[src/rtl/pipe_reg_skid_pkg.sv]
// Shared pcpu types for the inter-stage pipeline register.
package pcpu;
  localparam logic [31:0] NOP_INST_DEF = 32'h00000013;

  typedef struct packed {
    logic [31:0] pc;
    logic [31:0] inst;
    logic        lvalid;
  } PipeLane_t;

  typedef enum logic [1:0] {
    EMPTY = 2'd0,
    ONE   = 2'd1,
    FULL  = 2'd2
  } PipeRegState_t;

  typedef struct packed {
    logic [31:0] pc;
    logic [31:0] inst;
  } Debug_t;
endpackage

[src/rtl/pipe_reg_skid_entry.sv]
// One storage entry: LANES instruction slots plus sideband, with load,
// kill-on-load (slots become NOPs, PCs/sideband kept) and synchronous clear.
module pipe_reg_entry
  import pcpu::*;
#(
  parameter int          LANES    = 1,
  parameter int          SIDE_W   = 8,
  parameter logic [31:0] NOP_INST = NOP_INST_DEF
) (
  input  logic                   clk_PR,
  input  logic                   clear,
  input  logic                   load,
  input  logic                   kill,
  input  logic [LANES-1:0][31:0] d_pc,
  input  logic [LANES-1:0][31:0] d_inst,
  input  logic [LANES-1:0]       d_lmask,
  input  logic [SIDE_W-1:0]      d_side,
  output logic [LANES-1:0][31:0] q_pc,
  output logic [LANES-1:0][31:0] q_inst,
  output logic [LANES-1:0]       q_lmask,
  output logic [SIDE_W-1:0]      q_side
);
  PipeLane_t [LANES-1:0] lane_q;
  logic [SIDE_W-1:0]     side_q;

  for (genvar g = 0; g < LANES; g++) begin : g_lane
    always_ff @(posedge clk_PR) begin
      if (clear) begin
        lane_q[g] <= '{pc: 32'h0, inst: NOP_INST, lvalid: 1'b0};
      end else if (load) begin
        lane_q[g].pc     <= d_pc[g];
        lane_q[g].inst   <= kill ? NOP_INST : d_inst[g];
        lane_q[g].lvalid <= d_lmask[g] & ~kill;
      end
    end
    assign q_pc[g]    = lane_q[g].pc;
    assign q_inst[g]  = lane_q[g].inst;
    assign q_lmask[g] = lane_q[g].lvalid;
  end

  always_ff @(posedge clk_PR) begin
    if (clear)     side_q <= '0;
    else if (load) side_q <= d_side;
  end

  assign q_side = side_q;
endmodule

[src/rtl/pipe_reg_skid.sv]
// Valid/ready pipeline register with a two-entry skid buffer, flush and bubble
// injection. Optional PIPE_REG_DEBUG_EN adds debug_out_PR/stall_cnt_PR/flush_cnt_PR.
module pipe_reg_skid
  import pcpu::*;
#(
  parameter int          LANES    = 1,
  parameter int          SIDE_W   = 8,
  parameter logic [31:0] NOP_INST = NOP_INST_DEF
) (
  input  logic                   clk_PR,
  input  logic                   rstn_PR,
  input  logic                   in_valid_PR,
  output logic                   in_ready_PR,
  input  logic [LANES-1:0][31:0] in_pc_PR,
  input  logic [LANES-1:0][31:0] in_inst_PR,
  input  logic [LANES-1:0]       in_lmask_PR,
  input  logic [SIDE_W-1:0]      in_side_PR,
  input  logic                   kill_in_PR,
  input  logic                   flush_PR,
  output logic                   out_valid_PR,
  input  logic                   out_ready_PR,
  output logic [LANES-1:0][31:0] out_pc_PR,
  output logic [LANES-1:0][31:0] out_inst_PR,
  output logic [LANES-1:0]       out_lmask_PR,
  output logic [SIDE_W-1:0]      out_side_PR
`ifdef PIPE_REG_DEBUG_EN
  ,
  output Debug_t                 debug_out_PR,
  output logic [31:0]            stall_cnt_PR,
  output logic [31:0]            flush_cnt_PR
`endif
);
  PipeRegState_t state_q;
  logic          out_valid_q;
  logic          acc, fire, live;
  logic          main_load, main_from_skid, main_kill, skid_load;

  logic [LANES-1:0][31:0] main_pc, main_inst, skid_pc, skid_inst;
  logic [LANES-1:0][31:0] main_d_pc, main_d_inst;
  logic [LANES-1:0]       main_lmask, skid_lmask, main_d_lmask;
  logic [SIDE_W-1:0]      main_side, skid_side, main_d_side;

  // in_ready depends only on registered state and reset, never on out_ready.
  assign in_ready_PR = rstn_PR & (state_q != FULL);
  assign acc         = in_valid_PR & in_ready_PR;
  assign fire        = out_valid_q & out_ready_PR;
  assign live        = rstn_PR & ~flush_PR;

  always_ff @(posedge clk_PR) begin
    if (!rstn_PR) begin
      state_q     <= EMPTY;
      out_valid_q <= 1'b0;
    end else if (flush_PR) begin
      state_q     <= EMPTY;
      out_valid_q <= 1'b0;
    end else begin
      case (state_q)
        EMPTY: if (acc) begin
          state_q     <= ONE;
          out_valid_q <= 1'b1;
        end
        ONE: if (acc && !fire) begin
          state_q <= FULL;
        end else if (!acc && fire) begin
          state_q     <= EMPTY;
          out_valid_q <= 1'b0;
        end
        FULL: if (fire) state_q <= ONE;
        default: begin
          state_q     <= EMPTY;
          out_valid_q <= 1'b0;
        end
      endcase
    end
  end

  assign main_from_skid = (state_q == FULL);
  assign main_load = live & (((state_q == EMPTY) & acc) |
                             ((state_q == ONE) & acc & fire) |
                             ((state_q == FULL) & fire));
  assign skid_load = live & (state_q == ONE) & acc & ~fire;
  // Skid contents were already killed on their way in.
  assign main_kill    = ~main_from_skid & kill_in_PR;
  assign main_d_pc    = main_from_skid ? skid_pc    : in_pc_PR;
  assign main_d_inst  = main_from_skid ? skid_inst  : in_inst_PR;
  assign main_d_lmask = main_from_skid ? skid_lmask : in_lmask_PR;
  assign main_d_side  = main_from_skid ? skid_side  : in_side_PR;

  pipe_reg_entry #(.LANES(LANES), .SIDE_W(SIDE_W), .NOP_INST(NOP_INST)) u_main (
    .clk_PR (clk_PR),
    .clear  (~rstn_PR),
    .load   (main_load),
    .kill   (main_kill),
    .d_pc   (main_d_pc),
    .d_inst (main_d_inst),
    .d_lmask(main_d_lmask),
    .d_side (main_d_side),
    .q_pc   (main_pc),
    .q_inst (main_inst),
    .q_lmask(main_lmask),
    .q_side (main_side)
  );

  pipe_reg_entry #(.LANES(LANES), .SIDE_W(SIDE_W), .NOP_INST(NOP_INST)) u_skid (
    .clk_PR (clk_PR),
    .clear  (~rstn_PR | flush_PR),
    .load   (skid_load),
    .kill   (kill_in_PR),
    .d_pc   (in_pc_PR),
    .d_inst (in_inst_PR),
    .d_lmask(in_lmask_PR),
    .d_side (in_side_PR),
    .q_pc   (skid_pc),
    .q_inst (skid_inst),
    .q_lmask(skid_lmask),
    .q_side (skid_side)
  );

  // PC and sideband keep the last main contents while the head is invalid.
  assign out_valid_PR = out_valid_q;
  assign out_pc_PR    = main_pc;
  assign out_side_PR  = main_side;
  assign out_lmask_PR = out_valid_q ? main_lmask : '0;
  for (genvar g = 0; g < LANES; g++) begin : g_out
    assign out_inst_PR[g] = out_valid_q ? main_inst[g] : NOP_INST;
  end

`ifdef PIPE_REG_DEBUG_EN
  always_ff @(posedge clk_PR) begin
    if (!rstn_PR) begin
      debug_out_PR <= '0;
      stall_cnt_PR <= '0;
      flush_cnt_PR <= '0;
    end else begin
      if (acc)                        debug_out_PR <= '{pc: in_pc_PR[0], inst: in_inst_PR[0]};
      if (out_valid_q && !out_ready_PR) stall_cnt_PR <= stall_cnt_PR + 32'd1;
      if (flush_PR)                   flush_cnt_PR <= flush_cnt_PR + 32'd1;
    end
  end
`endif
endmodule

[config.mk]
export PLATFORM = asap7
export DESIGN_NAME = pipe_reg_skid
export DESIGN_NICKNAME = d
export VERILOG_FILES = /design/src/rtl/pipe_reg_skid_pkg.sv /design/src/rtl/pipe_reg_skid_entry.sv /design/src/rtl/pipe_reg_skid.sv
export SDC_FILE = /design/constraint.sdc
export NUM_CORES = 1
export LEC_CHECK = 0
export ABC_CLOCK_PERIOD_IN_PS = 440
export BUFFER_PORTS_ARGS = -buffer_cell BUFx4_ASAP7_75t_R
export CAP_MARGIN = 10
export CORE_MARGIN = 1
export CORE_UTILIZATION = 43
export CORNER = TC
export CTS_CLUSTER_DIAMETER = 5
export CTS_CLUSTER_SIZE = 25
export DETAILED_ROUTE_END_ITERATION = 6
export HOLD_SLACK_MARGIN = 10.0
export PLACE_DENSITY_LB_ADDON = 0.08
export SLEW_MARGIN = 20
export SYNTH_ARGS = -nofsm -noshare
export SYNTH_HDL_FRONTEND = slang
export SYNTH_HIERARCHICAL = 1
export SYNTH_MINIMUM_KEEP_SIZE = 0
export SYNTH_SLANG_ARGS = --single-unit
[constraint.sdc]
# times in ps, capacitances in fF
create_clock -name clk_PR -period 440 [get_ports clk_PR]
set_clock_uncertainty 10 [all_clocks]
set_input_delay 44 -clock clk_PR [delete_from_list [all_inputs] [get_ports clk_PR]]
set_output_delay 44 -clock clk_PR [all_outputs]
set_load 1 [all_outputs]
-- Word level (Yosys, flattened, before mapping)
Cells that the tools add are included.
- bits in registers: 149
- input port bits: 79
- output and inout port bits: 75
- word-level logic and storage cells: 67
- equality and inequality tests: 8
- multiplexer cells: 17
- bitwise gates (word level): 24
- reduce and logical (&&, ||, !) cells: 8
- operators by type and width (kind ; count):
    32-bit 2-to-1 mux ; 5
    1-bit bitwise AND ; 15
    2-bit inequality test, second input constant ; 5
    2-bit 2-to-1 mux ; 4
    8-bit 2-to-1 mux ; 1
    1-bit NOT ; 6
    2-bit case mux with 3 select lines ; 1
    1-bit 2-to-1 mux ; 5
    4-bit AND reduction ; 1
    3-bit inequality test, second input constant ; 1
    1-bit OR ; 3
    1-bit case mux with 3 select lines ; 1
    3-bit AND reduction ; 1
    2-bit by 1-bit == test with 1-bit output, second input constant ; 1
    2-bit == test, second input constant ; 1
    1-bit logical AND ; 2
    1-bit logical NOT ; 2
    2-bit logical NOT ; 1
    2-bit OR reduction ; 1

-- Longest topological paths before layout
Gate-level depths: netlist of the first run.
- depth in word-level cells: 8
- gate-level depth with buffers: 9
- depth with buffers taken out: 7

-- Modules after synthesis
Netlist of the first run, hierarchy kept.
- by module, submodules not included (module ; instances ; cells an instance ; area each (µm²) ; sequential area each (µm²)):
    pipe_reg_entry ; 2 ; 385 ; 45.417 ; 21.287
    pipe_reg_skid ; 1 ; 239 ; 22.847 ; 0.875

-- Least setup slack after synthesis of the first run
Ideal clock, no wire load.
- path type: register -> register
- start point: reg state_q[1]
- end point: reg u_skid.lane_q, in the netlist u_skid/q_inst[23]
- library setup time: 20.6 ps
- data arrival time: 256.8 ps
- data required time: 409.4 ps
- slack: 152.6 ps
- stages on the path, launching flop included: 7
- buffers on the path: 1
- period minus slack after synthesis: 287.4 ps
- path through: DFFHQNx1 -> AND3x1 -> AND4x1 -> INVx3 -> BUFx2 -> OR4x1 -> NAND2x1
- longest elaborated chain between the ends: 5
- elaborated cells on any way between the ends: 7
- classes of those cells: eq/ne: 2; bitwise: 5
- ends and longest elaborated chain (item ; RTL line ; RTL):
    from (decl) ; pipe_reg_skid.sv:33 ; PipeRegState_t state_q;
    from (signal assigned) ; pipe_reg_skid.sv:51 ; state_q <= EMPTY;
    from (signal assigned) ; pipe_reg_skid.sv:54 ; state_q <= EMPTY;
    from (signal assigned) ; pipe_reg_skid.sv:59 ; state_q <= ONE;
    2-bit inequality test ; pipe_reg_skid.sv:44 ; assign in_ready_PR = rstn_PR & (state_q != FULL);
    1-bit bitwise AND ; pipe_reg_skid.sv:44 ;
    1-bit bitwise AND ; pipe_reg_skid.sv:45 ; assign acc = in_valid_PR & in_ready_PR;
    1-bit bitwise AND * (2 in a row) ; pipe_reg_skid.sv:81 ; assign skid_load = live & (state_q == ONE) & acc & ~fire;
    named net skid_load ; pipe_reg_skid.sv:36 ; logic main_load, main_from_skid, main_kill, skid_load;
    to (signal, indexed assignment) ; pipe_reg_skid_entry.sv:29 ; lane_q[g] <= '{pc: 32'h0, inst: NOP_INST, lvalid: 1'b0};
    to (decl) ; pipe_reg_skid_entry.sv:23 ; PipeLane_t [LANES-1:0] lane_q;
Mark *: on every way through the listed nets, which the timed path passes. The rest lies on a longest branch.
A chain may end at the register's enable or synchronous reset.

-- Final worst setup path of the first run
- start point: reg state_q[0]
- end point: out in_ready_PR
- longest elaborated chain between the ends: 2
- ends and longest elaborated chain (item ; RTL line ; RTL):
    2-bit inequality test ; pipe_reg_skid.sv:44 ;
    1-bit bitwise AND ; pipe_reg_skid.sv:44 ;
    to (decl) ; pipe_reg_skid.sv:13 ; output logic in_ready_PR,
Every way passes these cells.

==> results of run 1 <==
==> what timing repair did <==
item,CTS,global route
gates resized for setup,0,2
hold endpoints to repair,126,3
hold buffers,154,2
endpoints found under the setup margin,0,1
==> cell usage in the layout, fill, tap and decap left out, drive strengths merged <==
| cell | synthesis | layout |
|---|---|---|
| BUF | 86 | 346 |
| INV | 214 | 222 |
| DFFHQN | 149 | 149 |
| NAND2 | 147 | 147 |
| OA211 | 80 | 80 |
| AO21 | 80 | 80 |
| AND3 | 76 | 76 |
| OR3 | 64 | 64 |
| OR4 | 59 | 59 |
| AND2 | 36 | 36 |
| OA21 | 4 | 4 |
| NOR2 | 4 | 4 |
| OR2 | 3 | 3 |
| AND5 | 3 | 3 |
| CKINVDC | 0 | 3 |
| AO32 | 2 | 2 |
| AND4 | 1 | 1 |
| AOI211 | 1 | 1 |
==> metal layers <==
layer / vias up / part of all wire
M1: 3775 / -
M2: 4738 / 0.43
M3: 436 / 0.47
M4: 101 / 0.065
M5: 0 / 0.035
M6: 0 / 0
M7: - / 0
==> cells by family (layout without fill, tap and decap cells) <==
kind of cell           count (synthesis)  count (layout)  synth area share
DFF                                  149             149             0.382
and+or+nand+nor                      393             393             0.312
AOI/OAI and AO/OA                    167             167             0.153
buffers and inverters                300             571             0.153
==> flip-flops by register name, indices dropped and copies added, names as in the netlist, 2 cells and up <==
register and cells:
state_q 2, u_main/q_inst 32, u_main/q_pc 32, u_main/q_side 8
u_skid/q_inst 32, u_skid/q_pc 32, u_skid/q_side 8
==> layout make-up <==
type,instances,area (µm²),area share
tap,118,3.44,0.0239
sequential,149,43.5,0.301
timing repair buffer,325,28.6,0.199
inverter,214,9.51,0.0659
clock inverter,11,1.88,0.0130
clock buffer,21,4.42,0.0306
multi-input combinational,560,52.9,0.367
==> power groups by stage <==
stage / sequential (µW) / clock (µW) / combinational (µW)
finish: 414 / 411 / 108
global placement: 428 / 0 / 85.9
detailed placement: 428 / 0 / 85.8
CTS: 414 / 416 / 108
floorplan: 427 / 0 / 55.7
global route: 413 / 428 / 113
==> Yosys cell counts <==
master and number:
NAND2x1 146, AO21x1 62, AND2x2 35, OA211x2 80
OR4x1 59, OR2x2 3, AO32x1 2, AND2x4 1
BUFx2 61, NOR2x1 4, AND5x1 3, BUFx4f 3
INVx1 210, INVx3 4, OA21x2 4, DFFHQNx1 149
BUFx3 2, BUFx6f 20, AOI211x1 1, NAND2x2 1
OR3x1 64, AND3x1 76, AO21x2 18, AND4x1 1
==> worst register-to-register path, stage by stage (launching register included) <==
cell	delay (ps)
DFFHQNx2	68
BUFx6f	46
OA21x2	36
OA21x2	28
INVx3	49
BUFx6f	51
NAND2x1	32
OA211x2	38
==> path summary, 6_finish.rpt <==
path,start,endpoint,slack (ps)
hold / removal,out_ready_PR,out_valid_PR$_SDFFE_PP0P_,16
setup / recovery,state_q[0]$_SDFFE_PP0P_,in_ready_PR,23
hold reg to reg,u_skid/q_inst[26]$_SDFFE_PP0P_,u_skid/q_inst[26]$_SDFFE_PP0P_,53
setup reg to reg,state_q[0]$_SDFFE_PP0P_,u_main/q_pc[2]$_SDFFE_PP0P_,72
==> through the flow <==
step | area [µm²] | power, µW
2_1_floorplan | 114 | 483
3_3_place_gp | 127 | 514
3_5_place_dp | 127 | 514
4_1_cts | 144 | 938
5_1_grt | 144 | 955
6_report | 144 | 933
==> run summary, run 1 <==
Outcome: finished, final reports clean
Pre-CTS WS: 85.3 ps
CP max stage cell: DFFHQNx2
Clock Latency Late Sink: 86 ps
Number of DRC markers in iteration 0: 124
Vias in the first global route: 8413
Slew @ Worst Pin: 240 ps
Core Area: 258 µm²
Worst Reg2Reg Path Length in Cells: 7
Buf/Inv on CP: 3
Setup-failing EPs final: 0
Share of cells above drive strength 1: 0.395
Most used routing layer in global routing: M2
Core Util, Final: 0.559
Max stage delay on crit path: 68 ps
CP Cell Sequence: BUFx6f, NAND2x2, BUFx4f, AND2x2, BUFx4
Slew Viols, Final: 0
CTS Buf Count: 17
Setup TNS: 0 ps
Post-Synthesis Cell Area: 114 µm²
Vias: 9050
Syn_nets: 1088
Pwr/cell area: 6470 nW/µm²
Horiz. Die Dim: 18.3 µm
Ranking of synthesized cells by area: DFFHQNx1 38%, NAND2x1 11%, OA211x2 8.2%
HPWL Detailed: 1.56 mm
M2 wire length: 1.08 mm
Sequential fraction of design power: 0.443
Cells after Synth: 1009
Syn. warnings: 34
Postcts setup bufs: 0
Clock network fraction of total power: 0.441
Vias/cell: 6.47
RSZ-0062 raised after global routing: no
Crit path max-delay family: buffers and inverters
Gp weighted congestion: 0.527
P_sw: 237 µW
Antenna cells: 0
Port Buf Inserts: 153
Antenna violation net count after detailed routing: 0
CTS max path bufs: 2
Max-cap violations: 0
Post-synthesis cell type count: 24
Worst Setup Path Type: reg2out
Post-route minimum period: 417 ps
Routed wl M4: 165 µm
M4 Use GR: 0.0257
Crit start category: flop
Reg clk slew, reported paths: 17 ps
Int Power: 696 µW
TritonRoute pass-1 iters: 4
Starting density of the core: 0.441
# fillers: 1465
Avg Inst Size Synth: 0.113 µm²
Crit. End Element: output pin
Endpoints failing hold: 0
CTS Sinks: 149
H-tree levels: 4
Critical Path Fanout Max: 55
Fin cells: 1398
Global-route usage over all layers: 0.0917
Post-synthesis sequential element count: 149
M3 wire length: 1.20 mm
Hold Crit Depth: 4
Tcrit/Tclk final: 0.949
Placed Cells: 1210
DRT Wirelength: 2.54 mm
GR Util M3: 0.179
Die height: 18.3 µm
Synthesis-to-finish area growth: 26.9%
Pin count of the biggest net entering global routing: 75
I/O pins: 154
Nets: 1346
Hold WC Path Type: in2reg
CP required: 386 ps
Worst vdd ir: 2.72 mV
First-pass GRT wire length: 4.06 mm
Stages on worst setup path: 5
Slew HR: 0.251
Std cell rows: 59
Comb power frac: 0.116
Sw frac: 0.254
DR WL/cell: 1.82 µm
Grt ovf: 0
CTS tree: built
GRT M2 Usage: 0.216
Die area: 333 µm²
Largest area contributor in the netlist: DFFHQNx1
Static leakage: 0.144 µW
Crit path arrival time: 363 ps
Final worst slack: 22.6 ps
Sequential share of the synthesized area: 0.382
# DRC: 0
Yosys top cell area share: 0.382
Peak Freq: 2400 MHz
Hold slack final: 15.9 ps
Clk root buf: BUFx4
No activity file was read; power rests on OpenSTA's default activity.
==> inputs of run 2 (changes only) <==
--- a/config.mk
+++ b/config.mk
@@ -5,7 +5,7 @@
 export SDC_FILE = /design/constraint.sdc
 export NUM_CORES = 1
 export LEC_CHECK = 0
-export ABC_CLOCK_PERIOD_IN_PS = 440
+export ABC_CLOCK_PERIOD_IN_PS = 470
 export BUFFER_PORTS_ARGS = -buffer_cell BUFx4_ASAP7_75t_R
 export CAP_MARGIN = 10
 export CORE_MARGIN = 1
==> constraint.sdc (replaced) <==
# times in ps, capacitances in fF
create_clock -name clk_PR -period 470 [get_ports clk_PR]
set_clock_uncertainty 10 [all_clocks]
set_input_delay 47 -clock clk_PR [delete_from_list [all_inputs] [get_ports clk_PR]]
set_output_delay 47 -clock clk_PR [all_outputs]
set_load 1 [all_outputs]
==> run 2 against run 1 <==
  * Critical path depth fell by 1
  * Final area is 0.31% higher
  * Critical endpoint unchanged
  * Worst setup slack gained 4.6 ps
==> run summary, run 2 (synthesis gave the netlist of run 1 again) <==
Hold WC Path Type: in2reg (unchanged)
Die height: 18.3 µm (unchanged)
Share of cells above drive strength 1: 0.390 (was 0.395)
Post-route minimum period: 443 ps
Setup slack, reg-to-reg: 75 ps (was 72 ps)
Synthesis-to-finish area growth: 27.3% (was 26.9%)
Layout Cell Area excl Fill: 145 µm² (was 144 µm²)
Die area: 333 µm² (unchanged)
First-pass GRT wire length: 4.10 mm (was 4.06 mm)
Static leakage: 0.144 µW (about the same)
I/O pins: 154 (unchanged)
Slew HR: 0.495 (was 0.251)
CTS Sinks: 149 (unchanged)
Commonest non-fill, non-tap cells in the layout: 208 x INVx1, 154 x BUFx4, 148 x DFFHQNx1 (was 208 x INVx1, 156 x BUFx2, 154 x BUFx4)
GRT M2 Usage: 0.230 (was 0.216)
Grt ovf: 0 (unchanged)
Postcts setup bufs: 0 (unchanged)
Endpoints failing hold: 0 (unchanged)
Tcrit/Tclk final: 0.942
Number of DRC markers in iteration 0: 194 (was 124)
DR WL/cell: 1.84 µm (was 1.82 µm)
Slew @ Worst Pin: 162 ps (was 240 ps)
Antenna violation net count after detailed routing: 0 (unchanged)
Gp weighted congestion: 0.521 (was 0.527)
Std cell rows: 59 (unchanged)
Crit path arrival time: 386 ps (was 363 ps)
Vias: 8986 (was 9050)
CTS Buf Count: 17 (unchanged)
Core Area: 258 µm² (unchanged)
CTS max path bufs: 2 (unchanged)
Placed cell areas: 126 µm² (was 127 µm²)
RSZ-0062 raised after global routing: no (unchanged)
Clock Latency Late Sink: 85 ps (was 86 ps)
Max-cap violations: 0 (unchanged)
M4 Use GR: 0.0221 (was 0.0257)
Pin count of the biggest net entering global routing: 63 (was 75)
CTS tree: built (unchanged)
# fillers: 1497 (was 1465)
Core Util, Final: 0.561 (was 0.559)
Worst vdd ir: 2.78 mV (was 2.72 mV)
CP required: 413 ps (was 386 ps)
Setup-failing EPs final: 0 (unchanged)
Outcome: finished, final reports clean (unchanged)
GR Util M3: 0.173 (was 0.179)
Critical Path Fanout Max: 34 (was 55)
Final worst slack: 27.2 ps (was 22.6 ps)
Horiz. Die Dim: 18.3 µm (unchanged)
Peak Freq: 2260 MHz
Setup TNS: 0 ps (unchanged)
Slew Viols, Final: 0 (unchanged)
Worst Setup Path Type: reg2out (unchanged)
Pre-CTS WS: 89.2 ps (was 85.3 ps)
Global-route usage over all layers: 0.0924 (was 0.0917)
HPWL Detailed: 1.60 mm (was 1.56 mm)
Most common cell after layout, fill and taps aside: INVx1 (unchanged)
TritonRoute pass-1 iters: 5 (was 4)
Most used routing layer in global routing: M2 (unchanged)
Crit. End Element: output pin (unchanged)
Nets: 1335 (was 1346)
DRT Wirelength: 2.55 mm (was 2.54 mm)
Post-layout total power: 918 µW (was 933 µW)
Pwr/cell area: 6340 nW/µm² (was 6470 nW/µm²)
Starting density of the core: 0.441 (unchanged)
Vias/cell: 6.48 (was 6.47)
# DRC: 0 (unchanged)
Port Buf Inserts: 153 (unchanged)
H-tree levels: 4 (unchanged)
Crit start category: flop (unchanged)
Antenna cells: 0 (unchanged)
Clk root buf: BUFx4 (unchanged)
Reg clk slew, reported paths: 17 ps (about the same)
Vias in the first global route: 8382 (was 8413)
[run 2: cell types whose count changed in the layout (fill, tap and decap cells not counted), sizes merged]
cell	change
INV	-4
BUF	-9
CKINVDC	+2
[run 2: repair_timing]
action                    in CTS  in global routing
hold endpoints to repair      96                  2
hold buffers                 141                  2
resized for setup              0                  0
[run 2: cell type report]
class | count | area [µm²] | share of cell area
multi-input combinational | 560 | 52.9 | 0.365
sequential | 149 | 43.5 | 0.300
clock inverter | 9 | 2.06 | 0.0142
inverter | 214 | 9.51 | 0.0657
timing repair buffer | 314 | 27.9 | 0.193
tap | 118 | 3.44 | 0.0238
clock buffer | 23 | 5.44 | 0.0376
[run 2: stage by stage]
step,hold slack [ps],cells
after detailed placement,52.6,1210
after global routing,10.6,1387
after CTS,10.2,1383
after global placement,52.7,1210
after floorplan,48.3,1009
final,12.8,1387
[run 2: power breakdown]
group,switching (µW),internal (µW),total [µW],leakage [µW]
clock,171,259,430,0.00962
combinational,44.2,55.3,99.6,0.102
sequential,4.87,384,388,0.0327
total,220,698,918,0.144
[run 2: per-layer routing]
layer  vias up  wire [µm]
M7           -          0
M1        3753          -
M3         431       1160
M5           0         87
M2        4706       1120
M6           0          0
M4          96        181
[run 2: worst max-delay path: stages, from the launching register on]
cell	delay [ps]
DFFHQNx2	102
NAND2x2	59
BUFx3	60
AND2x2	36
BUFx4	24
[run 2: path summary, 6_finish.rpt]
kind | start | to | cells after the start
max reg2reg | out_valid_PR$_SDFFE_PP0P_ | u_main/q_side[0]$_SDFFE_PP0P_ | 8
max | state_q[0]$_SDFFE_PP0P_ | in_ready_PR | 4
min | in_inst_PR[2] | u_skid/q_inst[2]$_SDFFE_PP0P_ | 5
min reg2reg | u_main/q_inst[7]$_SDFFE_PP0P_ | u_main/q_inst[7]$_SDFFE_PP0P_ | 2
==> inputs of run 3 (changes only) <==
--- a/config.mk
+++ b/config.mk
@@ -16,6 +16,8 @@
 export DETAILED_ROUTE_END_ITERATION = 6
 export HOLD_SLACK_MARGIN = 10.0
 export PLACE_DENSITY_LB_ADDON = 0.08
+export RECOVER_POWER = 50
+export REMOVE_ABC_BUFFERS = 1
 export SLEW_MARGIN = 20
 export SYNTH_ARGS = -nofsm -noshare
 export SYNTH_HDL_FRONTEND = slang
==> run 3 against run 2 <==
  * Core utilization down 0.16 points
  * Fmax grew 2.1%
  * Combinational power about the same
  * Critical path depth is 2 higher
  * Sequential cell count unchanged
  * Worst setup slack improved by 9.1 ps
  * Via count grew 1.0%
  * Global-route usage shrank 0.19 points
  * Register-to-register slack lost 39 ps
  * Count of clock-buffer cells in the layout is 4 lower
  * Clock power decreased by 8.8%
  * First-iteration DRC count fell by 4.1%
  * Critical path type is now reg2reg
  * Largest cell class unchanged
  * Highest routed layer unchanged
==> run summary, run 3 (synthesis gave the netlist of run 1 again) <==
Fin cells: 1390 (was 1387)
Worst Setup Path Type: reg2reg (was reg2out)
DR WL/cell: 1.79 µm (was 1.84 µm)
Std cell rows: 59 (unchanged)
M3 wire length: 1.22 mm (was 1.16 mm)
Crit start category: flop (unchanged)
Vias in the first global route: 8454 (was 8382)
Setup TNS: 0 ps (unchanged)
Antenna violation net count after detailed routing: 0 (unchanged)
Critical Path Fanout Max: 37 (was 34)
Sequential Area: 43.4 µm² (was 43.5 µm²)
Worst Hold End: u_skid/q_inst[31]$_SDFFE_PP0P_ (was u_skid/q_inst[2]$_SDFFE_PP0P_)
Clock Latency Late Sink: 85 ps (about the same)
TritonRoute pass-1 iters: 4 (was 5)
Pre-CTS WS: 90.9 ps (was 89.2 ps)
CTS tree: built (unchanged)
First-pass GRT wire length: 4.01 mm (was 4.10 mm)
I/O pins: 154 (unchanged)
Grt ovf: 0 (unchanged)
Post-route minimum period: 434 ps (was 443 ps)
H-tree levels: 4 (unchanged)
Global-route usage over all layers: 0.0906 (was 0.0924)
Most common cell after layout, fill and taps aside: INVx1 (unchanged)
Endpoints failing hold: 0 (unchanged)
Outcome: finished, final reports clean (unchanged)
CP required: 530 ps (was 413 ps)
Pwr/cell area: 6090 nW/µm² (was 6340 nW/µm²)
HPWL Detailed: 1.54 mm (was 1.60 mm)
Starting density of the core: 0.441 (unchanged)
Horiz. Die Dim: 18.3 µm (unchanged)
CTS max path bufs: 2 (unchanged)
M2 wire length: 1.05 mm (was 1.12 mm)
Commonest non-fill, non-tap cells in the layout: 208 x INVx1, 154 x BUFx4, 151 x BUFx2 (was 208 x INVx1, 154 x BUFx4, 148 x DFFHQNx1)
Post-CTS Hold Buffers: 141 (unchanged)
Hold Crit Depth: 5 (unchanged)
DRT Wirelength: 2.49 mm (was 2.55 mm)
Setup-failing EPs final: 0 (unchanged)
Antenna cells: 0 (unchanged)
Postcts setup bufs: 0 (unchanged)
Port Buf Inserts: 153 (unchanged)
Routed wl M4: 151 µm (was 181 µm)
Die area: 333 µm² (unchanged)
Worst vdd ir: 3.21 mV (was 2.78 mV)
Number of DRC markers in iteration 0: 186 (was 194)
Slew HR: 0.398 (was 0.495)
Hold WC Path Type: in2reg (unchanged)
Crit path arrival time: 493 ps (was 386 ps)
Clk root buf: BUFx4 (unchanged)
Crit. End Element: flop (was output pin)
# fillers: 1505 (was 1497)
Nets: 1338 (was 1335)
Placed Cells: 1210 (unchanged)
Worst reg2reg path startpoint: state_q[0]$_SDFFE_PP0P_ (was out_valid_PR$_SDFFE_PP0P_)
# DRC: 0 (unchanged)
CTS Buf Count: 17 (unchanged)
CTS Sinks: 149 (unchanged)
Final worst slack: 36.4 ps (was 27.2 ps)
RSZ-0062 raised after global routing: no (unchanged)
Reg-to-reg critical path endpoint: u_main/q_pc[26]$_SDFFE_PP0P_ (was u_main/q_side[0]$_SDFFE_PP0P_)
Die height: 18.3 µm (unchanged)
Area occupied by multi-input gates: 52.8 µm² (was 52.9 µm²)
Synthesis-to-finish area growth: 26.9% (was 27.3%)
Worst Reg2Reg Path Length in Cells: 6 (was 8)
CTS resizes: 0 (unchanged)
Slew Viols, Final: 0 (unchanged)
Peak Freq: 2310 MHz (was 2260 MHz)
Vias: 9079 (was 8986)
Share of cells above drive strength 1: 0.390 (about the same)
Vias/cell: 6.53 (was 6.48)
Static leakage: 0.143 µW (was 0.144 µW)
Max-cap violations: 0 (unchanged)
Pin count of the biggest net entering global routing: 73 (was 63)
Core Area: 258 µm² (unchanged)
Slew @ Worst Pin: 193 ps (was 162 ps)
Setup slack, reg-to-reg: 36 ps (was 75 ps)
Gp weighted congestion: 0.522 (was 0.521)
Tcrit/Tclk final: 0.923 (was 0.942)
Hold Startpoint: in_inst_PR[31] (was in_inst_PR[2])
Reg clk slew, reported paths: 19 ps (was 17 ps)
run 3: worst max path at each step:
| stage | cells after the start | start | to |
|---|---|---|---|
| 2_1_floorplan | 5 | state_q[0]$_SDFFE_PP0P_ | u_skid/q_inst[29]$_SDFFE_PP0P_ |
| 3_3_place_gp | 7 | out_valid_PR$_SDFFE_PP0P_ | u_skid/q_inst[31]$_SDFFE_PP0P_ |
| 3_5_place_dp | 7 | out_valid_PR$_SDFFE_PP0P_ | u_skid/q_inst[13]$_SDFFE_PP0P_ |
| 4_1_cts | 7 | out_valid_PR$_SDFFE_PP0P_ | u_skid/q_pc[21]$_SDFFE_PP0P_ |
| 5_1_grt | 7 | state_q[0]$_SDFFE_PP0P_ | u_main/q_inst[18]$_SDFFE_PP0P_ |
| 6_report | 6 | state_q[0]$_SDFFE_PP0P_ | u_main/q_pc[26]$_SDFFE_PP0P_ |
run 3: metrics by stage:
stage	utilization	power [µW]	cell area (µm²)	hold slack [ps]
2_1_floorplan	-	442	106	48.1
3_3_place_gp	0.490	481	127	52.5
3_5_place_dp	0.490	481	127	52.7
4_1_cts	0.557	883	144	10.0
5_1_grt	0.559	900	144	10.0
6_report	0.559	879	144	13.4
run 3: cell type report:
| cell class | instances | share of cell area |
|---|---|---|
| multi-input cells | 560 | 0.366 |
| flip-flops and latches | 149 | 0.301 |
| repair buffers | 317 | 0.194 |
| inverters | 214 | 0.0659 |
| clock buffers | 19 | 0.0294 |
| well taps | 118 | 0.0239 |
| clock inverters | 13 | 0.0191 |
run 3: worst max-delay path: stages (launching register included):
cell      delay (ps)
DFFHQNx1         117
AND2x2            52
AND2x2            22
OA21x2            27
INVx3             30
BUFx2             90
OA211x2           54
run 3: layer usage:
layer / part of all wire / global-route usage
M7: 0 / 0
M6: 0 / 0
M5: 0.030 / 0.0236
M4: 0.061 / 0.0250
M3: 0.49 / 0.182
M2: 0.42 / 0.211
run 3: report_power, final:
part           switching, µW  leakage (µW)  internal [µW]
Clock                    181       0.00838            211
Sequential              4.69        0.0327            383
Combinational           44.0         0.102           55.6
Total                    230         0.143            649
